<file path="src/rtl/mult_accum_if.sv">
// Product stream in, accumulated result out: valid/ready on both sides.
// The accumulator is the slave of the product stream and the master of the result stream.
interface mult_accum_if #(
  parameter int N     = 4,
  parameter int ACC_W = 11
);
  logic             in_valid;
  logic             in_ready;
  logic [2*N-1:0]   prod;
  logic             out_valid;
  logic             out_ready;
  logic [ACC_W-1:0] acc_out;
  logic             ovf;

  modport master (
    output in_valid, prod, out_ready,
    input  in_ready, out_valid, acc_out, ovf
  );

  modport slave (
    input  in_valid, prod, out_ready,
    output in_ready, out_valid, acc_out, ovf
  );
endinterface

</file>
<file path="src/rtl/mult_accum.sv">
// Sums LEN consecutive unsigned products into one result presented on a
// registered valid/ready port; accumulation of the next result overlaps a stalled output.
module mult_accum #(
  parameter int N     = 4,
  parameter int LEN   = 8,
  parameter int ACC_W = 11
) (
  input logic        clk,
  input logic        rst_n,
  input logic        clr,
  mult_accum_if.slave bus
);
  localparam int            CW   = (LEN > 1) ? $clog2(LEN) : 1;
  localparam logic [CW-1:0] LAST = CW'(LEN - 1);

  logic [ACC_W-1:0] acc;
  logic [CW-1:0]    cnt;
  logic             ovf_acc;
  logic [ACC_W-1:0] acc_out_q;
  logic             ovf_q;
  logic             out_valid_q;
  logic [ACC_W:0]   sum;
  logic             carry;
  logic             final_cnt;
  logic             out_take;
  logic             in_ready_c;
  logic             beat;

  // Extra top bit of the sum captures the wrap out of the accumulator width.
  always_comb begin
    sum   = {1'b0, acc} + {{(ACC_W + 1 - 2*N){1'b0}}, bus.prod};
    carry = sum[ACC_W];
  end

  assign final_cnt  = (cnt == LAST);
  assign out_take   = out_valid_q && bus.out_ready;
  // Only the final beat needs a free output register; a consumption on the
  // same edge frees it, so out_ready is allowed to release the stall directly.
  assign in_ready_c = !clr && !(final_cnt && out_valid_q && !bus.out_ready);
  assign beat       = bus.in_valid && in_ready_c;

  always_ff @(posedge clk or negedge rst_n) begin
    if (!rst_n) begin
      acc         <= '0;
      cnt         <= '0;
      ovf_acc     <= 1'b0;
      acc_out_q   <= '0;
      ovf_q       <= 1'b0;
      out_valid_q <= 1'b0;
    end else begin
      if (out_take)
        out_valid_q <= 1'b0;

      if (clr) begin
        acc     <= '0;
        cnt     <= '0;
        ovf_acc <= 1'b0;
      end else if (beat) begin
        if (final_cnt) begin
          acc_out_q   <= sum[ACC_W-1:0];
          ovf_q       <= ovf_acc | carry;
          out_valid_q <= 1'b1;
          acc         <= '0;
          cnt         <= '0;
          ovf_acc     <= 1'b0;
        end else begin
          acc     <= sum[ACC_W-1:0];
          cnt     <= cnt + 1'b1;
          ovf_acc <= ovf_acc | carry;
        end
      end
    end
  end

  assign bus.in_ready  = in_ready_c;
  assign bus.out_valid = out_valid_q;
  assign bus.acc_out   = acc_out_q;
  assign bus.ovf       = ovf_q;
endmodule
</file>
<file path="src/flat_wrapper.sv">
// flat-port wrapper written by rule: the top's interface ports become plain ports
module mult_accum_flat 
#(
  parameter int N     = 4,
  parameter int LEN   = 8,
  parameter int ACC_W = 11
)
  (clk, rst_n, clr, bus_in_valid, bus_prod, bus_out_ready, bus_in_ready, bus_out_valid, bus_acc_out, bus_ovf);
  mult_accum_if #(.N(N), .ACC_W(ACC_W)) bus_i ();
  input logic clk;
  input logic rst_n;
  input logic clr;
  input wire logic [$bits(bus_i.in_valid)-1:0] bus_in_valid;
  input wire logic [$bits(bus_i.prod)-1:0] bus_prod;
  input wire logic [$bits(bus_i.out_ready)-1:0] bus_out_ready;
  output wire logic [$bits(bus_i.in_ready)-1:0] bus_in_ready;
  output wire logic [$bits(bus_i.out_valid)-1:0] bus_out_valid;
  output wire logic [$bits(bus_i.acc_out)-1:0] bus_acc_out;
  output wire logic [$bits(bus_i.ovf)-1:0] bus_ovf;
  assign bus_i.in_valid = bus_in_valid;
  assign bus_i.prod = bus_prod;
  assign bus_i.out_ready = bus_out_ready;
  assign bus_in_ready = bus_i.in_ready;
  assign bus_out_valid = bus_i.out_valid;
  assign bus_acc_out = bus_i.acc_out;
  assign bus_ovf = bus_i.ovf;
  mult_accum #(.N(N), .LEN(LEN), .ACC_W(ACC_W)) u_core (.clk(clk), .rst_n(rst_n), .clr(clr), .bus(bus_i));
endmodule
</file>
<file path="config.mk">
export PLATFORM = ihp-sg13g2
export DESIGN_NAME = mult_accum_flat
export DESIGN_NICKNAME = d
export VERILOG_FILES = /design/src/rtl/mult_accum_if.sv /design/src/rtl/mult_accum.sv /design/src/flat_wrapper.sv
export SDC_FILE = /design/constraint.sdc
export NUM_CORES = 1
export LEC_CHECK = 0
export BUFFER_PORTS_ARGS = -buffer_cell sg13g2_buf_1
export CAP_MARGIN = 20
export CELL_PAD_IN_SITES_DETAIL_PLACEMENT = 0
export CELL_PAD_IN_SITES_GLOBAL_PLACEMENT = 2
export CORE_MARGIN = 20
export CORE_UTILIZATION = 31
export DETAILED_ROUTE_END_ITERATION = 8
export GPL_ROUTABILITY_DRIVEN = 1
export PLACE_DENSITY = 0.75
export SYNTH_ARGS = -nofsm -noshare
export SYNTH_HDL_FRONTEND = slang
export SYNTH_SLANG_ARGS = --single-unit
export TNS_END_PERCENT = 5
</file>
<file path="constraint.sdc">
create_clock -name clk -period 1.3 [get_ports clk]
set_clock_uncertainty 0.1 [all_clocks]
set_input_delay 0.13 -clock clk [delete_from_list [all_inputs] [get_ports clk]]
set_output_delay 0.13 -clock clk [all_outputs]
set_load 0.01 [all_outputs]
</file>
Word-level counts from Yosys, hierarchy flattened
Index checks and enable logic that the tools add are counted.
{"block": "word_totals", "elab_cells": 34, "regBits": 28}
{"block": "classes", "muxes": 13, "bitwise": 2, "eq_ne": 1, "n_reduce_logical": 10, "addsub": 2}
{"operator": "11-bit 2-to-1 mux", "count": 3}
{"operator": "11-bit by 8-bit adder with 12-bit output", "count": 1}
{"operator": "3-bit 2-to-1 mux", "count": 3}
{"operator": "1-bit 2-to-1 mux", "count": 7}
{"operator": "1-bit logical AND", "count": 5}
{"operator": "3-bit by 1-bit adder with 3-bit output, second input constant", "count": 1}
{"operator": "3-bit equality test, second input constant", "count": 1}
{"operator": "1-bit logical NOT", "count": 3}
{"operator": "3-bit AND reduction", "count": 1}
{"operator": "2-bit nonzero test", "count": 1}
{"operator": "1-bit NOT", "count": 1}
{"operator": "1-bit OR", "count": 1}

Depth between registers and ports, before layout
Gate-level depths: netlist of the first run.
{"block": "depth", "word_depth": 8, "ltp_mapped": 8, "depth_no_buf": 7}

Least setup slack after synthesis of the first run
OpenSTA, ideal clock, no wires.
{"block": "synth_timing", "path_kind": "flip-flop to flip-flop", "from": "register u_core.acc[1]", "to": "register u_core.ovf_acc", "n_path_buf": 0, "setup_slack_ns": -0.001, "setup_time_ns": 0.129, "arrival_time_ns": 1.071, "stages_incl_launch_ff": 8, "path_cell_list": "dfrbpq_1 -> a22oi_1 -> or4_1 -> a21oi_2 -> a221oi_1 -> nor3_2 -> nand3_1 -> o21ai_1"}
{"block": "synth_between", "elab_chain_len": 5}
{"item": "from (decl)", "line_no": "mult_accum.sv:16", "source": "logic [ACC_W-1:0] acc;"}
{"item": "from (signal assigned)", "line_no": "mult_accum.sv:67", "source": "acc <= sum[ACC_W-1:0];"}
{"item": "11-bit by 8-bit adder with 12-bit output", "line_no": "mult_accum.sv:31", "source": "sum = {1'b0, acc} + {{(ACC_W + 1 - 2*N){1'b0}}, bus.prod};"}
{"item": "1-bit OR", "line_no": "mult_accum.sv:69", "source": "ovf_acc <= ovf_acc | carry;"}
{"item": "1-bit 2-to-1 mux", "line_no": "mult_accum.sv:59", "source": "if (final_cnt) begin"}
{"item": "1-bit 2-to-1 mux", "line_no": "mult_accum.sv:58", "source": "end else if (beat) begin"}
{"item": "1-bit 2-to-1 mux", "line_no": "mult_accum.sv:54", "source": "if (clr) begin"}
{"item": "to (signal assigned)", "line_no": "mult_accum.sv:69"}
{"item": "to (decl)", "line_no": "mult_accum.sv:18", "source": "logic ovf_acc;"}
Every way passes these cells. The select of a mux whose other input is x is not followed.
A chain may end at the register's enable or synchronous reset.

Worst setup path in the final report of the first run
Ends and elaborated chain as after synthesis.

==> results by group, run 1 <==
Outcome
  – Status: complete, but fails checks
  – Failing checks: negative setup slack

Detailed routing
  – Initial drt markers: 84
  – DR DRC count: 0
  – Detailed Route WL: 5.484 mm
  – DR WL/cell: 21.42 microns
  – Final ANT Viol Nets: 0
  – Via Count: 1440
  – Post-DR vias/cell: 5.625
  – DRT Pass-1 Iters: 4

Timing
  – Slew @ Worst Pin: 0.2115 ns
  – Period utilization: 1.014
  – Endpoints failing setup: 5
  – Final hold vios: 0
  – Final worst slack: -0.01871 ns
  – Max Fclk: 0.7583 GHz
  – Max-fanout violation count: 0
  – Setup TNS Final: -0.05456 ns
  – Post-route minimum period: 1.319 ns
  – Rel. slew slack: 0.9157
  – RSZ-0062 raised after global routing: yes
  – Pins Over Slew Limit: 0

Logic synthesis
  – Cell area after synthesis: 0.002945 sq mm
  – Xor-xnor portion of the synthesized cell area: 0.1035
  – Fraction of the mapped netlist area in simple logic gates: 0.2255
  – Yosys top cell area share: 0.4658
  – Most frequent cells after synthesis: 28 x dfrbpq_1, 28 x o21ai_1, 24 x nand2_1, 19 x nor2_1, 14 x xnor2_1
  – Synth Instances: 187
  – Sequential fraction of the synthesis area: 0.4658
  – Post-synthesis compound-gate area fraction: 0.1626
  – Synth Area per Inst: 15.75 sq um
  – Mux cell area share after synthesis: 0.01232
  – Synth area leaders: dfrbpq_1 47%, o21ai_1 8.6%, xnor2_1 6.9%
  – Largest family of logic cells by synthesized area: simple AND/OR/NAND/NOR gates
  – Predominant post-synthesis flop cell: dfrbpq_1
  – Yosys top cell by area: dfrbpq_1
  – Yosys warnings: 1
  – Distinct cells, synth: 30
  – Synthesis-stage register bit count: 28
  – Post-Syn Nets: 200

Power and ir drop
  – Leakage: 360.4 nW
  – Overall power consumption: 0.001941 W
  – Sw frac: 0.2087
  – Seq pwr share: 0.642
  – Sw power: 0.0004051 W
  – Comb pwr share: 0.171
  – P_int: 0.001535 W
  – PwrDens: 547.7 mW/mm^2
  – VDD IR max: 0.005304 V
  – Clock power frac: 0.187

Placed design
  – Placed Area: 0.003427 sq mm
  – HPWL Detailed: 4.325 mm
  – Final GP Congestion: 0.4857
  – I/O Buffers: 26

Clocking
  – Num CTS Buffers: 5
  – Setup Fix Bufs, Post-CTS: 0
  – Clock Tree Buf Depth: 2
  – CTS root buf: buf_4
  – CTS Sinks: 28
  – Clock-pin slew on the worst setup and hold paths: 0.05 ns
  – CTS tree: built
  – Clk Latency, worst-skew pair: 0.20 ns
  – Htree depth: 2

Floorplan
  – IO Pins: 27
  – Num tapcells: 0
  – Rows: 25
  – Starting density of the core: 0.3214
  – Core area: 0.009163 sq mm
  – Die footprint: 0.01890 sq mm
  – Die Span X: 137.5 microns
  – Die height: 137.5 microns

Worst setup path
  – Max stage delay on crit path: 0.25 ns
  – Slowest cell on the critical path: or4_1
  – Worst path top cell family by delay: simple AND/OR/NAND/NOR gates
  – CP arrival: 1.29 ns
  – CP Cell Sequence: nor2_1 > or4_1 > a21oi_2 > a221oi_1 > buf_2 > nor3_2 > nand3_1 > o21ai_1
  – Worst path buffer plus inverter count: 1
  – Crit start category: flop
  – Kind of critical path: reg2reg
  – Req. time, crit path: 1.27 ns
  – CP Capture Type: flop
  – CP Max Fanout: 3

Flow run
  – Max_cap viols: 0

GRT
  – Global-route wire length before repair: 8.978 mm
  – Remaining global-route overflow: 0
  – Initial antenna violation count: 0
  – Vias in the first global route: 1472
  – Largest net degree at the start of global routing: 9
  – GRT Total Usage: 0.04144

Finish
  – Area occupied by multi-input gates: 0.001495 sq mm
  – Area growth syn-to-layout: 20.33%
  – Fill cells: 603
  – Layout cell share with drive strength beyond 1: 0.1250
  – Nets: 268
  – Antenna Cells: 0
  – FF/Latch Area: 0.001379 sq mm
  – Design Area, Final: 0.003544 sq mm

Min path
  – Hold WC Path Type: in2reg
-- layout by cell type, fill, tap and decap left out, drive strengths merged, types with 3 or more instances in the layout --
cell / instances
a21o: 5
a21oi: 6
a22oi: 7
and2: 5
and3: 3
buf: 75
dfrbpq: 28
inv: 7
nand2: 25
nand3: 4
nor2: 20
nor3: 8
o21ai: 28
xnor2: 14
xor2: 7
-- final cells by class --
| cell class | instances | share of cell area |
|---|---|---|
| multi-input cells | 146 | 0.4219 |
| flip-flops and latches | 28 | 0.3891 |
| inverters | 7 | 0.01075 |
| repair buffers | 67 | 0.1516 |
| clock buffers | 8 | 0.02663 |
-- cells by family after synthesis --
family	after synthesis
DFF	28
xor gates and xnor gates	21
and+or+nand+nor	76
muxes	2
buffers and inverters	13
AOI/OAI and AO/OA	47
-- final timing paths --
| kind | from | endpoint | slack [ns] | depth (start not counted) |
|---|---|---|---|---|
| min | bus_out_ready | u_core.bus.out_valid | 0.02 | 3 |
| min reg2reg | u_core.bus.acc_out[7] | u_core.bus.acc_out[7] | 0.18 | 2 |
| max reg2reg | u_core.acc[1] | u_core.ovf_acc | -0.02 | 8 |
| max in group asynchronous | rst_n | u_core.bus.acc_out[1] | 0.71 | 2 |
| max | u_core.acc[1] | u_core.ovf_acc | -0.02 | 8 |
| min in group asynchronous | rst_n | u_core.bus.acc_out[6] | 0.17 | 1 |
-- layer usage --
layer   global-route usage  vias up  routed length, microns
Metal4                   0        0                      36
Metal3             0.07005        6                    2521
Metal1                   -      800                       -
Metal5                   0        -                       0
Metal2             0.09907      634                    2926
-- timing repair --
item                                    in CTS  in global routing
endpoints found under the setup margin      10                 21
resized for setup                            2                  7
pin swaps                                    8                  2
hold buffers                                 0                  0
-- power by group through the flow --
stage / sequential [W] / clock (W) / combinational, W
floorplan: 0.00127 / 0 / 0.000202
global placement: 0.00126 / 0 / 0.000330
detailed placement: 0.00126 / 0 / 0.000329
CTS: 0.00124 / 0.000378 / 0.000333
global route: 0.00125 / 0.000406 / 0.000372
finish: 0.00125 / 0.000363 / 0.000332
-- flip-flops by register name, summed over array words and instances (netlist names) --
signal / flops
u_core.bus.out_valid: 1
u_core.acc: 11
u_core.bus.acc_out: 11
u_core.bus.ovf: 1
u_core.ovf_acc: 1
u_core.cnt: 3
-- worst min-delay path: stages --
cell and delay (ns):
buf_1 0.05, nor2b_1 0.04, nand2b_1 0.07
-- through the flow --
stage	instances	hold WS (ns)	setup WS, ns	util
after floorplan	187	0.1270	0.002775	-
final	256	0.02237	-0.01871	0.3867
after CTS	256	0.01629	-0.02922	0.3851
after detailed placement	248	0.1748	-0.07440	0.3741
after global routing	256	0.02359	-0.1315	0.3867
after global placement	248	0.1691	-0.06952	0.3741
Power figures use the tool's default switching activity.
==> run 2: changes to the inputs <==
- CTS_BUF_LIST: default -> sg13g2_buf_8 sg13g2_buf_16
==> run 2 against run 1 <==
  * The run still ends with negative setup slack unresolved
  * Worst hold slack better by 0.057 ns
  * First-iteration DRC count is 39% higher
  * Via count is 0.49% lower
  * Non-clock buffer count stayed put
  * Critical path depth stayed put
  * Routed wire length is 0.15% lower
  * Global-route usage hardly changed
  * Maximum frequency is 0.43% higher
  * Total power is 8.0% higher
  * Critical path type unchanged
  * Largest cell class unchanged
==> results by group, run 2 (synthesis gave the netlist of run 1 again) <==
Worst setup path
  – Worst path top cell family by delay: simple AND/OR/NAND/NOR gates
  – Max stage delay on crit path: 0.25 ns (about the same)
  – Critical Path Source: u_core.acc[1]
  – End of the critical path: u_core.acc[5]
  – Crit start category: flop
  – Reg2reg setup slack: -0.01 ns (about the same)
  – CP Capture Type: flop
  – Worst path buffer plus inverter count: 1 (unchanged)
  – Req. time, crit path: 1.23 ns (-0.04 ns)
  – Worst path depth: 8 (unchanged)
  – CP arrival: 1.25 ns (-0.04 ns)
  – Reg-to-Reg End: u_core.acc[5]
  – Reg2Reg Launch Point: u_core.acc[1]
  – CP Max Fanout: 3 (unchanged)
  – Slowest cell on the critical path: or4_1
  – Worst reg2reg path depth: 8 (unchanged)
  – Crit-path most repeated cell: a21o_1
  – CP Cell Sequence: nor2_1 > or4_1 > buf_1 > nand3_1 > nand2b_1 > xor2_1 > a21o_1 > a21o_1
  – Kind of critical path: reg2reg

Min path
  – Hold WC Path Type: in2reg
  – Worst hold start: bus_out_ready

Power and ir drop
  – Leakage: 359.6 nW (-0.22%)
  – VDD IR max: 0.01609 V (+200%)
  – PwrDens: 585.3 mW/mm^2 (+6.9%)

GRT
  – Initial antenna violation count: 0 (unchanged)
  – Largest net degree at the start of global routing: 9 (unchanged)
  – Global-route wire length before repair: 8.942 mm (-0.40%)
  – Remaining global-route overflow: 0 (unchanged)
  – GRT Total Usage: 0.04128 (-0.0001582)
  – Vias in the first global route: 1468 (-0.27%)

Placed design
  – Pre-CTS setup slack: -0.07440 ns (unchanged)
  – HPWL Detailed: 4.325 mm (unchanged)
  – Final GP Congestion: 0.4857 (unchanged)
  – I/O Buffers: 26 (unchanged)
  – Placed Area: 0.003427 sq mm (unchanged)

Floorplan
  – IO Pins: 27 (unchanged)
  – Core area: 0.009163 sq mm (unchanged)
  – Starting density of the core: 0.3214 (unchanged)
  – Die height: 137.5 microns (unchanged)
  – Num tapcells: 0 (unchanged)
  – Rows: 25 (unchanged)
  – Die Span X: 137.5 microns (unchanged)
  – Die footprint: 0.01890 sq mm (unchanged)

Detailed routing
  – DR DRC count: 0 (unchanged)
  – DR WL/cell: 21.39 microns (-0.15%)
  – Detailed Route WL: 5.476 mm (-0.15%)
  – WL Metal3: 2.513 mm (-0.32%)
  – Via Count: 1433 (-0.49%)
  – Wire length on Metal4: 14 microns (-61%)
  – Post-DR vias/cell: 5.598 (-0.49%)
  – Final ANT Viol Nets: 0 (unchanged)
  – DRT Pass-1 Iters: 4 (unchanged)
  – Wl on Metal2: 2.947 mm (+0.72%)
  – Initial drt markers: 117 (+39%)

Timing
  – Rel. slew slack: 0.9125 (-0.003152)
  – Final worst slack: -0.01312 ns (+0.005588 ns)
  – Endpoints failing setup: 3 (-2)
  – Post-route minimum period: 1.313 ns (-0.005588 ns)
  – Max Fclk: 0.7615 GHz (+0.43%)
  – Period utilization: 1.010 (-0.004299)
  – Slew @ Worst Pin: 0.2194 ns (+0.007903 ns)
  – Pins Over Slew Limit: 0 (unchanged)
  – Hold Slack: 0.07925 ns (+0.05688 ns)
  – Max-fanout violation count: 0 (unchanged)
  – RSZ-0062 raised after global routing: yes
  – Final hold vios: 0 (unchanged)

Flow run
  – Max_cap viols: 0 (unchanged)

Finish
  – Layout cell share with drive strength beyond 1: 0.1211 (-0.003906)
  – Most frequent cells in the layout: 55 x buf_1, 28 x o21ai_1, 26 x dfrbpq_1
  – Final core occ: 0.3909 (+0.004158)
  – Nets: 268 (unchanged)
  – Commonest non-fill, non-tap cell in the layout: buf_1
  – Area growth syn-to-layout: 21.63%
  – Design Area, Final: 0.003582 sq mm (+1.1%)
  – Antenna Cells: 0 (unchanged)

Clocking
  – Clk Latency, worst-skew pair: 0.15 ns (-0.05 ns)
  – CTS root buf: buf_8
  – CTS Sinks: 28 (unchanged)
  – Clock-pin slew on the worst setup and hold paths: 0.03 ns (-0.02 ns)
  – CTS tree: built
  – Htree depth: 2 (unchanged)
  – Clock Tree Buf Depth: 2 (unchanged)
  – Num CTS Buffers: 5 (unchanged)
  – CTS Hold Bufs: 0 (unchanged)

Outcome
  – Failing checks: negative setup slack
  – Status: complete, but fails checks
## run 2: cell count changes in the layout (fill, tap and decap cells not counted), moves of 2 or more
cell / before / now
buf_4: 5 / 0
buf_8: 2 / 7
buf_1: 58 / 55
inv_1: 7 / 10
dfrbpq_1: 24 / 26
dfrbpq_2: 4 / 2
## run 2: how the worst min path moves through the flow
stage	cells after the start	end	slack, ns
finish	3	u_core.bus.out_valid	0.08
global route	2	u_core.cnt[0]	0.09
CTS	3	u_core.bus.out_valid	0.07
detailed placement	2	u_core.bus.acc_out[7]	0.17
global placement	2	u_core.bus.acc_out[7]	0.17
floorplan	0	u_core.acc[0]	0.13
## run 2: layout make-up
class	count	area (sq um)
clock buffer	5	117.9
timing repair buffer	67	537.1
multi-input combinational	146	1497
clock inverter	3	16.33
sequential	28	1375
inverter	7	38.10
fill	602	5581
## run 2: metal layers
| metal | up-vias | global-route usage | part of all wire |
|---|---|---|---|
| Metal1 | 803 | - | - |
| Metal2 | 626 | 0.09784 | 0.54 |
| Metal3 | 4 | 0.07042 | 0.46 |
| Metal4 | 0 | 0 | 0.0026 |
| Metal5 | - | 0 | 0 |
## run 2: metrics by stage
step	total power, W	setup TNS, ns	cells
6_report	0.002096	-0.02759	256
5_1_grt	0.002180	-0.9838	256
4_1_cts	0.002107	-0.06382	256
3_5_place_dp	0.001589	-0.4458	248
3_3_place_gp	0.001591	-0.3912	248
2_1_floorplan	0.001470	0	187
## run 2: worst register-to-register path: cells and delay by family, from the launching register on
family / cells / stage delay [ns]
compound gates: 2 / 0.24
xor+xnor: 1 / 0.15
buf+inv: 1 / 0.10
flops: 1 / 0.19
simple gates: 4 / 0.41
## run 2: what timing repair did
action,4_1_cts,5_1_grt
pin swaps,8,1
setup endpoints to repair,10,21
setup buffers,0,0
gates resized for setup,2,6
## run 2: power by group
group | switching [W] | internal [W] | total [W]
clock | 0.000222 | 0.000292 | 0.000514
combinational | 0.000185 | 0.000147 | 0.000333
sequential | 0.0000258 | 0.00122 | 0.00125
total | 0.000433 | 0.00166 | 0.00210
==> run 3: changes to the inputs <==
- ABC_AREA: default -> 1
- PLACE_DENSITY: 0.75 -> 0.76
==> run 3 against run 2 <==
  * The run still ends with negative setup slack unresolved
  * Synthesized area is 13% lower
  * Sequential power barely moved
  * Clock-buffer cell count did not move
  * Cell count is 9.4% lower
  * First-iteration DRC count down 54%
  * Maximum frequency down 8.5%
  * Total power decreased by 8.0%
  * Largest power group unchanged
==> results by group, run 3 <==
Outcome
  – Status: complete, but fails checks
  – Failing checks: negative setup slack

Logic synthesis
  – Synthesis-stage register bit count: 28 (unchanged)
  – Yosys warnings: 1 (unchanged)
  – Most frequent cells after synthesis: 32 x nand2_1, 28 x dfrbpq_1, 22 x inv_1, 14 x o21ai_1, 11 x nor2_1
  – Yosys top cell area share: 0.5354 (+0.06957)
  – Mux cell area share after synthesis: 0.03541 (+0.02309)
  – Synth Area per Inst: 15.91 sq um (+1.0%)
  – Fraction of the mapped netlist area in simple logic gates: 0.2181 (-0.007395)
  – Largest family of logic cells by synthesized area: simple AND/OR/NAND/NOR gates
  – Distinct cells, synth: 19 (-37%)
  – Leading cell type by number of instances after synthesis: nand2_1
  – Synth Instances: 161 (-14%)
  – Synth area leaders: dfrbpq_1 54%, nand2_1 9.1%, xor2_1 5.7%
  – Predominant post-synthesis flop cell: dfrbpq_1
  – Post-Syn Nets: 174 (-13%)
  – Yosys top cell by area: dfrbpq_1
  – Cell area after synthesis: 0.002562 sq mm (-13%)
  – Xor-xnor portion of the synthesized cell area: 0.07366 (-0.02987)
  – Post-synthesis compound-gate area fraction: 0.08214 (-0.08045)
  – Sequential fraction of the synthesis area: 0.5354 (+0.06957)

Timing
  – Hold Slack: 0.07647 ns (-0.002779 ns)
  – Endpoints failing setup: 13 (+10)
  – Final hold vios: 0 (unchanged)
  – Slew @ Worst Pin: 0.2424 ns (+0.02298 ns)
  – Max Fclk: 0.6969 GHz (-8.5%)
  – Max-fanout violation count: 0 (unchanged)
  – Final worst slack: -0.1349 ns (-0.1218 ns)
  – Period utilization: 1.104 (+0.09368)
  – RSZ-0062 raised after global routing: yes
  – Post-route minimum period: 1.435 ns (+0.1218 ns)
  – Rel. slew slack: 0.9033 (-0.009165)
  – Pins Over Slew Limit: 0 (unchanged)

Floorplan
  – Die Span X: 130.9 microns (-4.8%)
  – Num tapcells: 0 (unchanged)
  – Core area: 0.007887 sq mm (-14%)
  – Rows: 23 (-8.0%)
  – IO Pins: 27 (unchanged)
  – Starting density of the core: 0.3248 (+0.003436)
  – Die footprint: 0.01714 sq mm (-9.3%)
  – Die height: 130.9 microns (-4.8%)

Finish
  – Area growth syn-to-layout: 24.29%
  – Layout cell share with drive strength beyond 1: 0.1034 (-0.01765)
  – Fill cells: 519 (-14%)
  – Antenna Cells: 0 (unchanged)
  – Nets: 244 (-9.0%)
  – Design Area, Final: 0.003184 sq mm (-11%)
  – Commonest non-fill, non-tap cell in the layout: buf_1
  – Most frequent cells in the layout: 62 x buf_1, 28 x nand2_1, 26 x dfrbpq_1

Worst setup path
  – CP Capture Type: flop
  – CP Max Fanout: 3 (unchanged)
  – CP arrival: 1.36 ns (+0.11 ns)
  – Kind of critical path: reg2reg
  – Req. time, crit path: 1.22 ns (about the same)
  – Crit start category: flop

Clocking
  – Htree depth: 2 (unchanged)
  – CTS root buf: buf_8
  – Clock Tree Buf Depth: 2 (unchanged)
  – CTS tree: built
  – Num CTS Buffers: 5 (unchanged)
  – CTS Hold Bufs: 0 (unchanged)
  – Clock-pin slew on the worst setup and hold paths: 0.03 ns (about the same)
  – Clk Latency, worst-skew pair: 0.14 ns (about the same)
  – CTS Sinks: 28 (unchanged)

GRT
  – GRT Total Usage: 0.04027 (-0.001008)
  – Vias in the first global route: 1297 (-12%)
  – Remaining global-route overflow: 0 (unchanged)
  – Largest net degree at the start of global routing: 9 (unchanged)
  – Initial antenna violation count: 0 (unchanged)
  – Global-route wire length before repair: 7.862 mm (-12%)

Placed design
  – Pre-CTS setup slack: -0.1995 ns (-0.1251 ns)
  – Final GP Congestion: 0.4859 (about the same)
  – HPWL Detailed: 3.796 mm (-12%)
  – Placed Area: 0.002997 sq mm (-13%)
  – I/O Buffers: 26 (unchanged)

Detailed routing
  – Top routing layer used: Metal4
  – DRT Pass-1 Iters: 4 (unchanged)
  – DR DRC count: 0 (unchanged)
  – Wl on Metal2: 2.883 mm (-2.2%)
  – Detailed Route WL: 4.754 mm (-13%)
  – Wire length on Metal4: 54 microns (+290%)
  – Post-DR vias/cell: 5.241 (-6.4%)
  – Via Count: 1216 (-15%)
  – Initial drt markers: 54 (-54%)
  – WL Metal3: 1.816 mm (-28%)
  – Final ANT Viol Nets: 0 (unchanged)
  – DR WL/cell: 20.49 microns (-4.2%)

Power and ir drop
  – Leakage: 304.1 nW (-15%)
  – VDD IR max: 0.01439 V (-11%)
  – PwrDens: 605.6 mW/mm^2 (+3.5%)

Min path
  – Hold WC Path Type: in2reg

Flow run
  – Max_cap viols: 0 (unchanged)
## run 3: power breakdown
part	switching (W)	internal (W)
sequential	0.0000153	0.00121
clock	0.000212	0.000292
combinational	0.000112	0.0000839
total	0.000340	0.00159
## run 3: routing by layer
metal   global-route usage  up-vias
Metal1                   -      674
Metal4                   0        0
Metal2              0.1095      525
Metal5                   0        -
Metal3             0.05826       17
## run 3: cell type report
type / instances / area [sq um] / area share
clock inverter: 3 / 16.33 / 0.005128
clock buffer: 5 / 117.9 / 0.03704
inverter: 22 / 119.8 / 0.03761
sequential: 28 / 1375 / 0.4319
multi-input combinational: 109 / 1063 / 0.3339
timing repair buffer: 65 / 491.7 / 0.1544
## run 3: stage by stage
step	setup TNS, ns	power, W	instances	util
global placement	-1.416	0.001425	219	0.3800
CTS	-1.128	0.001943	232	0.4033
detailed placement	-1.626	0.001431	219	0.3800
finish	-1.130	0.001928	232	0.4037
floorplan	-0.4130	0.001345	161	-
global route	-3.399	0.002001	232	0.4037
## run 3: worst paths after layout
kind                                       start                     to  slack, ns  depth (start not counted)
setup / recovery                   u_core.acc[1]         u_core.acc[10]      -0.13                         16
hold / removal                               clr          u_core.cnt[1]       0.08                          2
setup reg to reg                   u_core.acc[1]         u_core.acc[10]      -0.13                         16
hold reg to reg            u_core.bus.acc_out[9]  u_core.bus.acc_out[9]       0.20                          2
max in group asynchronous                  rst_n  u_core.bus.acc_out[0]       0.60                          2
min in group asynchronous                  rst_n          u_core.acc[3]       0.19                          1
## run 3: cells by family (layout without fill, tap and decap cells)
group,Yosys count,count (layout)
XOR/XNOR,13,13
flip-flops,28,28
AND/OR/NAND/NOR,68,68
multiplexers,5,5
buffers and inverters,24,95
AO/OA/AOI/OAI,23,23
## run 3: repair_timing
| item | in CTS | in global routing |
|---|---|---|
| endpoints found under the hold margin | 0 | 0 |
| setup buffers | 5 | 0 |
| pin swaps | 3 | 1 |
| endpoints found under the setup margin | 12 | 24 |
| resized for setup | 4 | 1 |
## run 3: worst max-delay path, cell delays in order (launching register included)
cell,delay [ns]
dfrbpq_2,0.20
nor2_2,0.04
o21ai_1,0.11
nand2_1,0.08
nand2_2,0.05
nand2_2,0.04
nand2_2,0.04
nand2_2,0.05
nand2_2,0.04
nand2_2,0.06
nand2_2,0.04
nand3_1,0.10
nand2_2,0.06
nand3_1,0.10
nand2b_1,0.09
nand3_1,0.08
nand2_1,0.05
